File: config.mk
export PLATFORM = asap7
export DESIGN_NAME = alu_mul_seq
export DESIGN_NICKNAME = d
export VERILOG_FILES = /design/src/rtl/alu_mul_seq.sv
export SDC_FILE = /design/constraint.sdc
export NUM_CORES = 1
export LEC_CHECK = 0
export ABC_AREA = 1
export BUFFER_PORTS_ARGS = -buffer_cell BUFx2_ASAP7_75t_R
export CORE_MARGIN = 0.75
export CORE_UTILIZATION = 50
export CORNER = TC
export DETAILED_ROUTE_END_ITERATION = 16
export GPL_TIMING_DRIVEN = 0
export HOLD_SLACK_MARGIN = 6.0
export PLACE_DENSITY = 0.79
export REMOVE_ABC_BUFFERS = 1
export SYNTH_ARGS = -nofsm -noshare
export SYNTH_HDL_FRONTEND = slang
export SYNTH_SLANG_ARGS = --single-unit
File: constraint.sdc
# times in ps, capacitances in fF
create_clock -name clk -period 250 [get_ports clk]
set_input_delay 12.5 -clock clk [delete_from_list [all_inputs] [get_ports clk]]
set_output_delay 12.5 -clock clk [all_outputs]
set_load 10 [all_outputs]
File: src/rtl/alu_mul_seq.sv
// rtl/alu_mul_seq.sv - sequential 64x64 shift-add multiplier (low 64 bits) using a shared external ALU
module alu_mul_seq #(
    parameter logic [2:0] ALU_ADD = 3'b010
) (
    input  logic        clk,
    input  logic        reset,
    input  logic        start,
    input  logic [63:0] mcand,
    input  logic [63:0] mplier,
    output logic        busy,
    output logic        done,
    output logic [63:0] product,
    output logic [63:0] alu_A,
    output logic [63:0] alu_B,
    output logic [2:0]  alu_cntrl,
    input  logic [63:0] alu_result
);

    typedef enum logic [1:0] {
        IDLE = 2'd0,
        RUN  = 2'd1,
        DONE = 2'd2
    } state_t;

    state_t      state;
    logic [63:0] mcand_r;
    logic [63:0] mplier_r;
    logic [63:0] acc;
    logic [5:0]  count;

    // The ALU is only borrowed while running; it sees zeros otherwise.
    always_comb begin
        alu_A     = 64'h0;
        alu_B     = 64'h0;
        alu_cntrl = 3'b000;
        if (state == RUN) begin
            alu_A     = acc;
            alu_B     = mplier_r[0] ? mcand_r : 64'h0;
            alu_cntrl = ALU_ADD;
        end
    end

    always_ff @(posedge clk) begin
        if (reset) begin
            state    <= IDLE;
            mcand_r  <= 64'h0;
            mplier_r <= 64'h0;
            acc      <= 64'h0;
            count    <= 6'd0;
            product  <= 64'h0;
            busy     <= 1'b0;
            done     <= 1'b0;
        end else begin
            case (state)
                IDLE: begin
                    done <= 1'b0;
                    if (start) begin
                        mcand_r  <= mcand;
                        mplier_r <= mplier;
                        acc      <= 64'h0;
                        count    <= 6'd0;
                        busy     <= 1'b1;
                        state    <= RUN;
                    end
                end
                RUN: begin
                    acc      <= alu_result;
                    mcand_r  <= mcand_r << 1;
                    mplier_r <= mplier_r >> 1;
                    count    <= count + 6'd1;
                    // Always a full 64 steps, even once the multiplier has shifted out to zero.
                    if (count == 6'd63) begin
                        product <= alu_result;
                        busy    <= 1'b0;
                        done    <= 1'b1;
                        state   <= DONE;
                    end
                end
                DONE: begin
                    done  <= 1'b0;
                    state <= IDLE;
                end
                default: begin
                    busy  <= 1'b0;
                    done  <= 1'b0;
                    state <= IDLE;
                end
            endcase
        end
    end

endmodule

Yosys cells after proc, flatten, opt, wreduce, memory -nomap -nowiden

Cells that the tools add are included.

Multiplexer cells: 18
Reductions and logical operators: 7
Eq/ne operators: 5
Add/sub/neg operators: 1
Bitwise operators: 2

Operators by type and width:

| kind                | number |
|---|---|
| $mux 64             | 6 |
| $pmux 64 s2         | 3 |
| $pmux 6 s2          | 1 |
| $add 6x1->6 const B | 1 |
| $eq 6x6->1 const B  | 1 |
| $mux 2              | 3 |
| $mux 6              | 1 |
| $reduce_and 2->1    | 3 |
| $pmux 2 s2          | 1 |
| $pmux 1 s3          | 1 |
| $reduce_and 3->1    | 1 |
| $eq 2x1->1 const B  | 1 |
| $eq 2x2->1 const B  | 1 |
| $logic_not 2->1     | 1 |
| $mux 1              | 2 |
| $ne 2x1->1 const B  | 1 |
| $ne 2x2->1 const B  | 1 |
| $not 1->1           | 2 |
| $reduce_bool 2->1   | 1 |
| $reduce_or 2->1     | 1 |

Word-level logic and storage cells: 41
Output and inout bits: 197
Register bits: 266
Input port bits: 195

Depth between registers and ports, before layout

Gate-level depths: netlist of run 1.

Depth in word-level cells: 3
Mapped depth: 8
Gate-level depth less buffers: 6

Worst setup path after synthesis of run 1

No wires, ideal clock.

Path type: register -> output
From: register state[1]
To: output alu_A[10]
Path buffers: 3
Setup slack: -32.2 ps
Arrival time: 269.7 ps
Data required time: 237.5 ps
Stages on the path, launching flop included: 8
Cell sequence: DFFHQNx1 INVx3 NOR2x2 INVx2 BUFx3 BUFx4f BUFx4f NOR2x1

Cells in the longest elaborated chain, start to end: 2

Ends and longest elaborated chain:

| element                | line | text |
|---|---|---|
| start, declared        | 25   | `state_t state;` |
| start signal, assigned | 45   | `state <= IDLE;` |
| start signal, assigned | 63   | `state <= RUN;` |
| start signal, assigned | 76   | `state <= DONE;` |
| $eq 2x1->1             | 36   | `if (state == RUN) begin` |
| $mux 64                | 36   |  |
| end, declared          | 13   | `output logic [63:0] alu_A,` |

Every way passes these cells.

Worst setup path after layout of run 1

From: register state[0]
To: output alu_B[35]

Cells in the longest elaborated chain, start to end: 2

Ends and longest elaborated chain:

| element       | line | text |
|---|---|---|
| $eq 2x1->1    | 36   |  |
| $mux 64       | 36   |  |
| end, declared | 14   | `output logic [63:0] alu_B,` |

Every way passes these cells.

==> metrics.md, run 1 <==
| Metric | Value |
|---|---|
| Outcome | `complete, but fails checks` |
| Failing checks | `negative setup slack` |
| Largest net degree at the start of global routing | `111` |
| FILL cells | `1005` |
| Routed len/inst | `3.03 um` |
| CTS Sinks | `266` |
| Min setup slack post-route | `-105 ps` |
| Most common cell after layout, fill and taps aside | `BUFx2` |
| CTS tree | `built` |
| Placed Area | `232 um^2` |
| CORE AREA | `393 um^2` |
| Worst setup SP type | `register` |
| Die ar. | `461 um^2` |
| # IOs | `392` |
| Port Buf Inserts | `389` |
| Crit-path slowest cell | `DFFHQNx3` |
| Leak pwr | `354 nW` |
| Area of the multi-input gates | `109 um^2` |
| WL M2 | `2.32 mm` |
| Worst Hold Path EP | `mcand_r[0]$_SDFFE_PP0P_` |
| Overall power | `3.61 mW` |
| Worst R2R Path Depth | `13` |
| Final nets | `3017` |
| Worst rel slew slack | `0.0867` |
| Via count | `22781` |
| Area Growth Syn to Fin | `71.0%` |
| Drt pass-1 iters | `6` |
| Setup crit end kind | `primary output` |
| Register area | `77.6 um^2` |
| Vias per inst | `7.62` |
| Reg2reg setup slack | `-96 ps` |
| Register area share after synthesis | `0.389` |
| Post-Route WL | `9.05 mm` |
| # setup viols final | `395` |
| DP HPWL | `3.20 mm` |
| Top post-synthesis cells by area | `DFFHQNx1 39%, AOI21x1 11%, NOR2x1 8.8%` |
| Critical Path RT | `238 ps` |
| Yosys top cell area share | `0.389` |
| Share of cells above drive strength 1 | `0.584` |
| Total CTS buffers | `35` |
| Fin. Hold Viols | `0` |
| Initial core utilization | `0.508` |
| Placer's final routability congestion estimate | `0.567` |
| Ys Warns | `1` |
| Die Width | `21.5 um` |
| CP Max Fanout | `35` |
| Max Fclk | `2820 MHz` |
| Worst-Margin Slew | `292 ps` |
| Slowest stage delay, CP | `79 ps` |
| Netlist cell types | `22` |
| Mapped Avg Cell Area | `0.128 um^2` |
| Number of H-tree levels | `2` |
| Hold path cells | `6` |
| Post-Syn Area | `199 um^2` |
| Worst R2R End | `mplier_r[33]$_SDFFE_PP0P_` |
| Simple-Gate Fraction of Synth Area | `0.204` |
| Die Height | `21.5 um` |
| Unrepaired setup endpoints after global routing | `yes` |
| Grt ovf | `0` |
| Xor-xnor portion of the synthesized cell area | `0` |
| Compound-Gate Fraction of Synth Area | `0.315` |
| Ant diodes | `0` |
| Cells after Synth | `1558` |
| Clk slew on worst S/H paths | `17 ps` |
| Yosys reg bits | `266` |
| WHS | `11.4 ps` |
| Fin crit share | `1.42` |
| Drt drc | `0` |
| Adder-Cell Fraction of Synth Area | `0` |
| Worst-path cell chain | `BUFx6f > BUFx16f > OR3x1 > NOR2x1 > BUFx3` |
| M3 wire length | `4.67 mm` |
| First-pass GRT wire length | `10.7 mm` |
| Site Rows | `73` |
| Initial detailed-routing violation count | `498` |
| Hold WC Path Type | `in2reg` |
| Clk buf depth | `3` |
| WP data arrival | `342 ps` |
| Slew Limit Fails | `0` |
| P per Cell Area | `10600 nW/um^2` |
| Final Skew | `6.61 ps` |
| DRT antenna net count | `0` |
| Peak supply drop | `4780 uV` |
| MaxCap Viol Count | `0` |
| Commonest cells after routing, fill and taps aside | `1071 x BUFx2, 263 x DFFHQNx1, 195 x AOI21x1, 141 x NOR2x1, 135 x INVx1` |
| Minimum clock period | `355 ps` |
| Critical path class | `reg2out` |
| WL M4 | `1.36 mm` |
| Fin area | `341 um^2` |
| Worst skew pair latency | `98 ps` |
| Vias in the first global route | `19098` |
| Largest family of logic cells by synthesized area | `compound AO/OA/AOI/OAI gates` |
| Global-route usage over all layers | `0.186` |
| Root buf cell | `BUFx4` |
| Hold path start | `mcand[0]` |
| Setup TNS | `-30209 ps` |
| Synth area leader | `DFFHQNx1` |
| R2r startpoint | `state[1]$_SDFFE_PP0P_` |
## worst max-delay path by stage
stage                     cells past startpoint                   from  slack, ps                     to
after global routing                          7  state[0]$_SDFFE_PP0P_       -117              alu_A[54]
after CTS                                     8  state[1]$_SDFFE_PP0P_       -104              alu_A[30]
after global placement                        5  state[0]$_SDFFE_PP0P_      -2175  count[5]$_SDFFE_PP0P_
final                                         5  state[0]$_SDFFE_PP0P_       -105              alu_B[35]
after floorplan                               5  state[0]$_SDFFE_PP0P_      -1513  count[5]$_SDFFE_PP0P_
after detailed placement                      8  state[1]$_SDFFE_PP0P_       -293              alu_A[20]
## Yosys cell counts (all sizes together)
library cell / n
NAND2: 69
BUF: 156
OR3: 63
AO32: 64
NOR3: 1
NOR2: 203
AOI21: 195
OAI21: 66
OA21: 133
INV: 139
TIELO: 1
AND3: 4
DFFHQN: 266
AND2: 3
NAND3: 66
AO21: 129
## per-layer routing
| layer | track usage | vias up | part of all wire |
|---|---|---|---|
| M3 | 0.399 | 2664 | 0.52 |
| M4 | 0.0683 | 624 | 0.15 |
| M6 | 0.000413 | 6 | 0.00022 |
| M1 | - | 7761 | - |
| M5 | 0.0813 | 10 | 0.076 |
| M7 | 0.000983 | - | 0.0020 |
| M2 | 0.358 | 11716 | 0.26 |
## metrics by stage
stage	utilization	worst slack (ps)	instances
after floorplan	-	-1513	1403
after global placement	0.560	-2175	1938
after detailed placement	0.590	-293	1983
after CTS	0.785	-104	2617
after global routing	0.869	-117	2991
final	0.869	-105	2991
## cell type report
| cell class | count | share of cell area |
|---|---|---|
| multi-input combinational | 996 | 0.319 |
| tie | 2 | 0.000256 |
| sequential | 266 | 0.228 |
| inverter | 139 | 0.0207 |
| clock inverter | 1 | 0.000214 |
| tap | 146 | 0.0125 |
| timing repair inverter | 16 | 0.00863 |
| timing repair buffer | 1366 | 0.387 |
| clock buffer | 59 | 0.0234 |
## state kept, by name (all words and copies together) (netlist names)
name	flops
acc	64
mcand_r	64
mplier_r	64
product	64
count	6
state	2
busy	1
done	1
## worst max-delay path, delay by kind of cell (launching register included)
family        cells  cell delay (ps)
flops             1               79
buf+inv           3               95
simple gates      2               57
## logic make-up after synthesis
logic type	after synthesis
other	1
DFF	266
AOI/OAI and AO/OA	587
buffers and inverters	295
and+or+nand+nor	409
## repair_timing
item / CTS / global route
resized for setup: 514 / 135
endpoints found under the setup margin: 393 / 395
cloned: 61 / 7
setup buffers: 76 / 15
pin swaps: 33 / 8
hold endpoints to repair: 263 / 150
hold buffers: 438 / 356
## power breakdown
part / switching [mW] / total (mW) / internal (mW)
Clock: 0.500 / 1.08 / 0.577
Sequential: 0.0573 / 1.42 / 1.36
Combinational: 0.534 / 1.12 / 0.586
Total: 1.09 / 3.61 / 2.52
Power figures use the tool's default switching activity.
==> inputs of run 2 (changes only) <==
--- a/config.mk
+++ b/config.mk
@@ -5,15 +5,14 @@
 export SDC_FILE = /design/constraint.sdc
 export NUM_CORES = 1
 export LEC_CHECK = 0
-export ABC_AREA = 1
 export BUFFER_PORTS_ARGS = -buffer_cell BUFx2_ASAP7_75t_R
 export CORE_MARGIN = 0.75
-export CORE_UTILIZATION = 50
+export CORE_UTILIZATION = 48
 export CORNER = TC
 export DETAILED_ROUTE_END_ITERATION = 16
 export GPL_TIMING_DRIVEN = 0
 export HOLD_SLACK_MARGIN = 6.0
-export PLACE_DENSITY = 0.79
+export PLACE_DENSITY = 0.78
 export REMOVE_ABC_BUFFERS = 1
 export SYNTH_ARGS = -nofsm -noshare
 export SYNTH_HDL_FRONTEND = slang
==> run 2 against run 1 <==
  * The run still ends with negative setup slack unresolved
  * Clock-buffer cell count down 2
  * Clock skew up 0.79 ps
  * Critical path depth up 8
  * Clock power about the same
  * Register-to-register slack worse by 25 ps
  * Flip-flop and latch count unchanged
  * Hold slack better by 0.92 ps
  * Highest routed layer unchanged
==> metrics.md, run 2 <==
| Metric | Value |
|---|---|
| Largest net degree at the start of global routing | `61` |
| Worst-Margin Slew | `107 ps` |
| Commonest cells after routing, fill and taps aside | `1001 x BUFx2, 264 x DFFHQNx1, 191 x OA211x2, 147 x NAND2x1, 135 x INVx1` |
| Vias per inst | `7.78` |
| Fin. Hold Viols | `0` |
| Clk slew on worst S/H paths | `17 ps` |
| Grt ovf | `0` |
| Via count | `20851` |
| P per Cell Area | `10700 nW/um^2` |
| Drt drc | `0` |
| Most common cell after layout, fill and taps aside | `BUFx2` |
| CTS Sinks | `266` |
| Final Skew | `7.39 ps` |
| Max Fclk | `2700 MHz` |
| Critical Path RT | `325 ps` |
| Adder-Cell Fraction of Synth Area | `0` |
| CP endpoint | `mplier_r[19]$_SDFFE_PP0P_` |
| Worst rel slew slack | `0.667` |
| Overall power | `3.41 mW` |
| Setup crit end kind | `register` |
| Root buf cell | `BUFx4` |
| Ys Warns | `1` |
| Global-route usage over all layers | `0.159` |
| Synth top cells by count | `266 x DFFHQNx1, 193 x NAND2x1, 191 x OA211x2, 139 x INVx1, 126 x AOI211x1` |
| Worst setup SP type | `register` |
| # setup viols final | `392` |
| Compound-Gate Fraction of Synth Area | `0.299` |
| WP data arrival | `446 ps` |
| DP HPWL | `2.89 mm` |
| Largest family of logic cells by synthesized area | `compound AO/OA/AOI/OAI gates` |
| Synth area leader | `DFFHQNx1` |
| Peak supply drop | `4670 uV` |
| R2r startpoint | `state[1]$_SDFFE_PP0P_` |
| Drt pass-1 iters | `4` |
| Fin area | `319 um^2` |
| CORE AREA | `369 um^2` |
| Vias in the first global route | `16054` |
| Initial core utilization | `0.483` |
| Setup TNS | `-31341 ps` |
| Netlist cell types | `22` |
| Async SR Flop Fraction | `0` |
| Placed Area | `211 um^2` |
| Share of cells above drive strength 1 | `0.665` |
| DRT antenna net count | `0` |
| Minimum clock period | `371 ps` |
| CP Max Fanout | `8` |
| First-pass GRT wire length | `8.80 mm` |
| Clk buf depth | `3` |
| Reg2reg setup slack | `-121 ps` |
| Xor-xnor portion of the synthesized cell area | `0.000901` |
| Port Buf Inserts | `389` |
| Worst R2R End | `mplier_r[19]$_SDFFE_PP0P_` |
| Placer's final routability congestion estimate | `0.571` |
| Placed cells | `1724` |
| Die Width | `20.8 um` |
| FILL cells | `876` |
| Fin util | `0.867` |
| Unrepaired setup endpoints after global routing | `yes` |
| Area Growth Syn to Fin | `79.4%` |
| Post-Route WL | `8.28 mm` |
| Routed len/inst | `3.09 um` |
| Hold path start | `mcand[10]` |
| Min setup slack post-route | `-121 ps` |
| Total CTS buffers | `34` |
| Post-Syn Area | `178 um^2` |
| CTS tree | `built` |
| Cells after Synth | `1285` |
| Worst R2R Path Depth | `13` |
| Slew Limit Fails | `0` |
| Die ar. | `431 um^2` |
| Fin crit share | `1.48` |
| Yosys reg bits | `266` |
| Failing checks | `negative setup slack` |
| Site Rows | `71` |
| Register area share after synthesis | `0.436` |
| Number of H-tree levels | `2` |
| Outcome | `complete, but fails checks` |
| Leak pwr | `350 nW` |
| Top post-synthesis cells by area | `DFFHQNx1 44%, OA211x2 13%, AOI211x1 12%` |
| Yosys top cell area share | `0.436` |
| Hold WC Path Type | `in2reg` |
| Worst skew pair latency | `98 ps` |
| # IOs | `392` |
| Final Non-Filler Cells | `2681` |
| Ant diodes | `0` |
| Final nets | `2712` |
| Mapped Avg Cell Area | `0.139 um^2` |
| Die Height | `20.8 um` |
| Most used DFF post-synth | `DFFHQNx1` |
| Crit path from | `state[1]$_SDFFE_PP0P_` |
| MaxCap Viol Count | `0` |
| Critical path class | `reg2reg` |
| Count leader, synth | `DFFHQNx1` |
| Initial detailed-routing violation count | `430` |
| Simple-Gate Fraction of Synth Area | `0.171` |
## run 2: cell count changes in the layout (fill, tap and decap cells not counted), sizes merged, moves of 39 or more
| cell | delta |
|---|---|
| AND3 | +66 |
| BUF | -39 |
| OAI21 | -65 |
| AOI21 | -192 |
| NAND3 | -66 |
| AO21 | -124 |
| OR3 | -58 |
| NOR2 | -133 |
| NAND2 | +124 |
| AOI211 | +126 |
| OA211 | +191 |
| OA21 | -130 |
## run 2: where the power goes
part | total, mW | internal, mW | switching, mW
Sequential | 1.43 | 1.36 | 0.0680
Combinational | 0.880 | 0.487 | 0.392
Clock | 1.10 | 0.611 | 0.494
Total | 3.41 | 2.46 | 0.954
## run 2: critical path, cell delays in order (launching register included)
cell	delay (ps)
DFFHQNx3	73
BUFx6f	24
BUFx6f	15
AND2x6	22
BUFx6f	17
BUFx16f	19
BUFx16f	18
BUFx16f	20
BUFx12f	19
BUFx12f	18
BUFx12f	21
NAND2x1	12
OA211x2	38
AOI211x1	18
## run 2: cell families (layout without fill, tap and decap cells)
logic type,Yosys count,after routing
AND/OR/NAND/NOR,347,347
XOR/XNOR,1,1
other,1,2
AO/OA/AOI/OAI,395,395
buffers and inverters,275,1528
flip-flops,266,266
## run 2: how the worst min path moves through the flow
stage,endpoint,slack (ps),cells after the start
2_1_floorplan,count[3]$_SDFFE_PP0P_,7,1
3_3_place_gp,acc[5]$_SDFFE_PP0P_,41,2
3_5_place_dp,acc[0]$_SDFFE_PP0P_,41,2
4_1_cts,mplier_r[14]$_SDFFE_PP0P_,-43,4
5_1_grt,acc[10]$_SDFFE_PP0P_,8,6
6_report,mcand_r[10]$_SDFFE_PP0P_,12,7
## run 2: cell type report
| type | instances | area (um^2) | area share |
|---|---|---|---|
| timing repair buffer | 1329 | 132 | 0.415 |
| multi-input combinational | 743 | 89.9 | 0.281 |
| sequential | 266 | 77.6 | 0.243 |
| clock buffer | 57 | 8.31 | 0.0260 |
| inverter | 139 | 6.60 | 0.0207 |
| tap | 142 | 4.14 | 0.0130 |
| timing repair inverter | 2 | 0.233 | 0.000730 |
| tie | 2 | 0.0875 | 0.000274 |
| clock inverter | 1 | 0.0729 | 0.000228 |
## run 2: routing by layer
layer  GRT usage  up-vias  wire length [um]
M6             0        4                 2
M5        0.0374        6               439
M4        0.0701      457              1260
M2         0.323    10890              2260
M1             -     6989                 -
M7             0        -                10
M3         0.344     2505              4310
## run 2: metrics by stage
| step | worst slack [ps] | hold slack, ps |
|---|---|---|
| 3_5_place_dp | -198 | 41.1 |
| 4_1_cts | -104 | -43.4 |
| 5_1_grt | -123 | 7.66 |
| 2_1_floorplan | -1241 | 7.21 |
| 3_3_place_gp | -1850 | 40.8 |
| 6_report | -121 | 12.3 |
## run 2: repair_timing
action	4_1_cts	5_1_grt
pin swaps	37	76
setup endpoints to repair	390	389
resized for setup	342	364
endpoints found under the hold margin	264	136
cloned	36	32
hold buffers	376	357
setup buffers	55	50
==> inputs of run 3 (changes only) <==
--- a/config.mk
+++ b/config.mk
@@ -7,12 +7,12 @@
 export LEC_CHECK = 0
 export BUFFER_PORTS_ARGS = -buffer_cell BUFx2_ASAP7_75t_R
 export CORE_MARGIN = 0.75
-export CORE_UTILIZATION = 48
+export CORE_UTILIZATION = 58
 export CORNER = TC
 export DETAILED_ROUTE_END_ITERATION = 16
 export GPL_TIMING_DRIVEN = 0
 export HOLD_SLACK_MARGIN = 6.0
-export PLACE_DENSITY = 0.78
+export PLACE_DENSITY = 0.88
 export REMOVE_ABC_BUFFERS = 1
 export SYNTH_ARGS = -nofsm -noshare
 export SYNTH_HDL_FRONTEND = slang
==> constraint.sdc (replaced) <==
# times in ps, capacitances in fF
create_clock -name clk -period 460 [get_ports clk]
set_input_delay 69 -clock clk [delete_from_list [all_inputs] [get_ports clk]]
set_output_delay 69 -clock clk [all_outputs]
set_load 10 [all_outputs]
==> run 3 against run 2 <==
  * The run now ends clean
  * Register-to-register slack improved by 130 ps
  * Clock power down 49%
  * Sequential power is 46% lower
  * First-iteration DRC count decreased by 11%
  * Critical path depth decreased by 6
  * Hold slack better by 3.9 ps
  * Clock-buffer cell count down 2
  * Largest cell class is now multi-input gates
  * Highest routed layer is now M6
  * Sequential share of layout area rose by 10 points
  * Worst setup slack gained 130 ps
  * Clock skew fell by 0.11 ps
==> metrics.md, run 3 (synthesis gave the netlist of run 2 again) <==
| Metric | Value |
|---|---|
| Outcome | `finished, final reports clean` |
| Ant diodes | `0` |
| R2r startpoint | `state[1]$_SDFFE_PP0P_` |
| Share of cells above drive strength 1 | `0.448` |
| Post-Route WL | `4.27 mm` |
| Fin crit share | `0.973` |
| Commonest cells after routing, fill and taps aside | `452 x BUFx2, 264 x DFFHQNx1, 192 x NAND2x1, 191 x OA211x2, 136 x INVx1` |
| Port Buf Inserts | `389` |
| Hold path start | `mplier[63]` |
| DRT antenna net count | `0` |
| Area Growth Syn to Fin | `25.8%` |
| FILL cells | `1283` |
| Crit-path slowest cell | `DFFHQNx2` |
| Peak supply drop | `2340 uV` |
| P per Cell Area | `7090 nW/um^2` |
| Total CTS buffers | `34` |
| Worst rel slew slack | `0.567` |
| Worst-path cell chain | `INVx2 > BUFx16f > NAND2x2 > BUFx6f > CKINVDCx8 > BUFx24 > BUFx4f` |
| Die ar. | `362 um^2` |
| Setup crit end kind | `primary output` |
| Worst-Margin Slew | `138 ps` |
| Placer's final routability congestion estimate | `0.597` |
| Vias per inst | `7.75` |
| WP data arrival | `379 ps` |
| Drt drc | `0` |
| Root buf cell | `BUFx4` |
| DP HPWL | `2.88 mm` |
| Via count | `14219` |
| Grt ovf | `0` |
| Max Fclk | `2230 MHz` |
| Crit path from | `state[0]$_SDFFE_PP0P_` |
| CP Max Fanout | `56` |
| Slowest stage delay, CP | `71 ps` |
| # setup viols final | `0` |
| Unrepaired setup endpoints after global routing | `no` |
| First-pass GRT wire length | `6.65 mm` |
| Placed Area | `211 um^2` |
| Hold WC Path Type | `in2reg` |
| Routed len/inst | `2.33 um` |
| CORE AREA | `302 um^2` |
| Slew Limit Fails | `0` |
| Final Skew | `7.29 ps` |
| Final nets | `1880` |
| Fin area | `224 um^2` |
| Global-route usage over all layers | `0.137` |
| WL M4 | `723 um` |
| CP endpoint | `alu_cntrl[1]` |
| Worst R2R End | `mplier_r[38]$_SDFFE_PP0P_` |
| Overall power | `1.59 mW` |
| Worst skew pair latency | `92 ps` |
| Register area | `77.6 um^2` |
| CTS Sinks | `266` |
| Die Width | `19.0 um` |
| Drt pass-1 iters | `4` |
| Critical Path RT | `391 ps` |
| # IOs | `392` |
| MaxCap Viol Count | `0` |
| Top sig layer | `M6` |
| Die Height | `19.0 um` |
| Initial detailed-routing violation count | `381` |
| M3 wire length | `1.95 mm` |
| Reg2reg setup slack | `13 ps` |
| Area of the multi-input gates | `84.0 um^2` |
| Final Non-Filler Cells | `1834` |
| Worst setup SP type | `register` |
| WHS | `16.3 ps` |
| Initial core utilization | `0.589` |
| Leak pwr | `201 nW` |
| Clk slew on worst S/H paths | `16 ps` |
| Most common cell after layout, fill and taps aside | `BUFx2` |
| Critical path class | `reg2out` |
| Worst R2R Path Depth | `11` |
| Site Rows | `64` |
| Fin. Hold Viols | `0` |
| Largest net degree at the start of global routing | `78` |
| Vias in the first global route | `13360` |
| Number of H-tree levels | `2` |
| Placed cells | `1710` |
| WL M2 | `1.42 mm` |
| CTS tree | `built` |
| Minimum clock period | `448 ps` |
| Clk buf depth | `3` |
-- run 3: cell count changes in the layout (fill, tap and decap cells not counted), sizes merged --
cell,delta
BUF,-832
INV,-1
-- run 3: final cells by class --
type	instances	area share
Clock buffer	55	0.0347
Timing Repair Buffer	499	0.198
Tie cell	2	0.000390
Multi-Input combinational cell	743	0.375
Clock inverter	2	0.000846
Tap cell	128	0.0167
Sequential cell	266	0.346
Inverter	139	0.0286
-- run 3: worst max-delay path, delay by kind of cell (launching register included) --
kind / cells / cell delay, ps
and+or+nand+nor: 1 / 19
DFF: 1 / 71
buffers and inverters: 6 / 169
-- run 3: repair_timing --
item | in CTS | in global routing
setup endpoints to repair | 11 | 27
hold endpoints to repair | 65 | 0
gates resized for setup | 7 | 14
setup buffers | 2 | 1
pin swaps | 0 | 1
hold buffers | 64 | 0
-- run 3: worst min path at each step --
stage                                           end  slack, ps  depth (start not counted)
after floorplan                   done$_SDFFE_PP0P_         52                          1
after global placement            done$_SDFFE_PP0P_         54                          1
after detailed placement          done$_SDFFE_PP0P_         55                          1
after CTS                 mplier_r[63]$_SDFFE_PP0P_         13                          3
after global routing        mcand_r[0]$_SDFFE_PP0P_         10                          3
final                     mplier_r[63]$_SDFFE_PP0P_         16                          3
-- run 3: power breakdown --
part | internal (mW) | switching (mW)
clock | 0.311 | 0.245
sequential | 0.739 | 0.0287
combinational | 0.125 | 0.139
total | 1.17 | 0.412
-- run 3: metal layers --
layer	track usage	vias to the layer above
M1	-	5324
M2	0.300	7454
M3	0.261	1211
M4	0.0793	224
M5	0.0342	6
M6	0.00159	0
M7	0	-
-- run 3: through the flow --
| stage | util | setup WS [ps] | setup TNS, ps |
|---|---|---|---|
| floorplan | - | -1031 | -237769 |
| global placement | 0.660 | -1654 | -371013 |
| detailed placement | 0.696 | 14.8 | 0 |
| CTS | 0.740 | 0.101 | 0 |
| global route | 0.741 | 1.14 | 0 |
| finish | 0.741 | 12.4 | 0 |
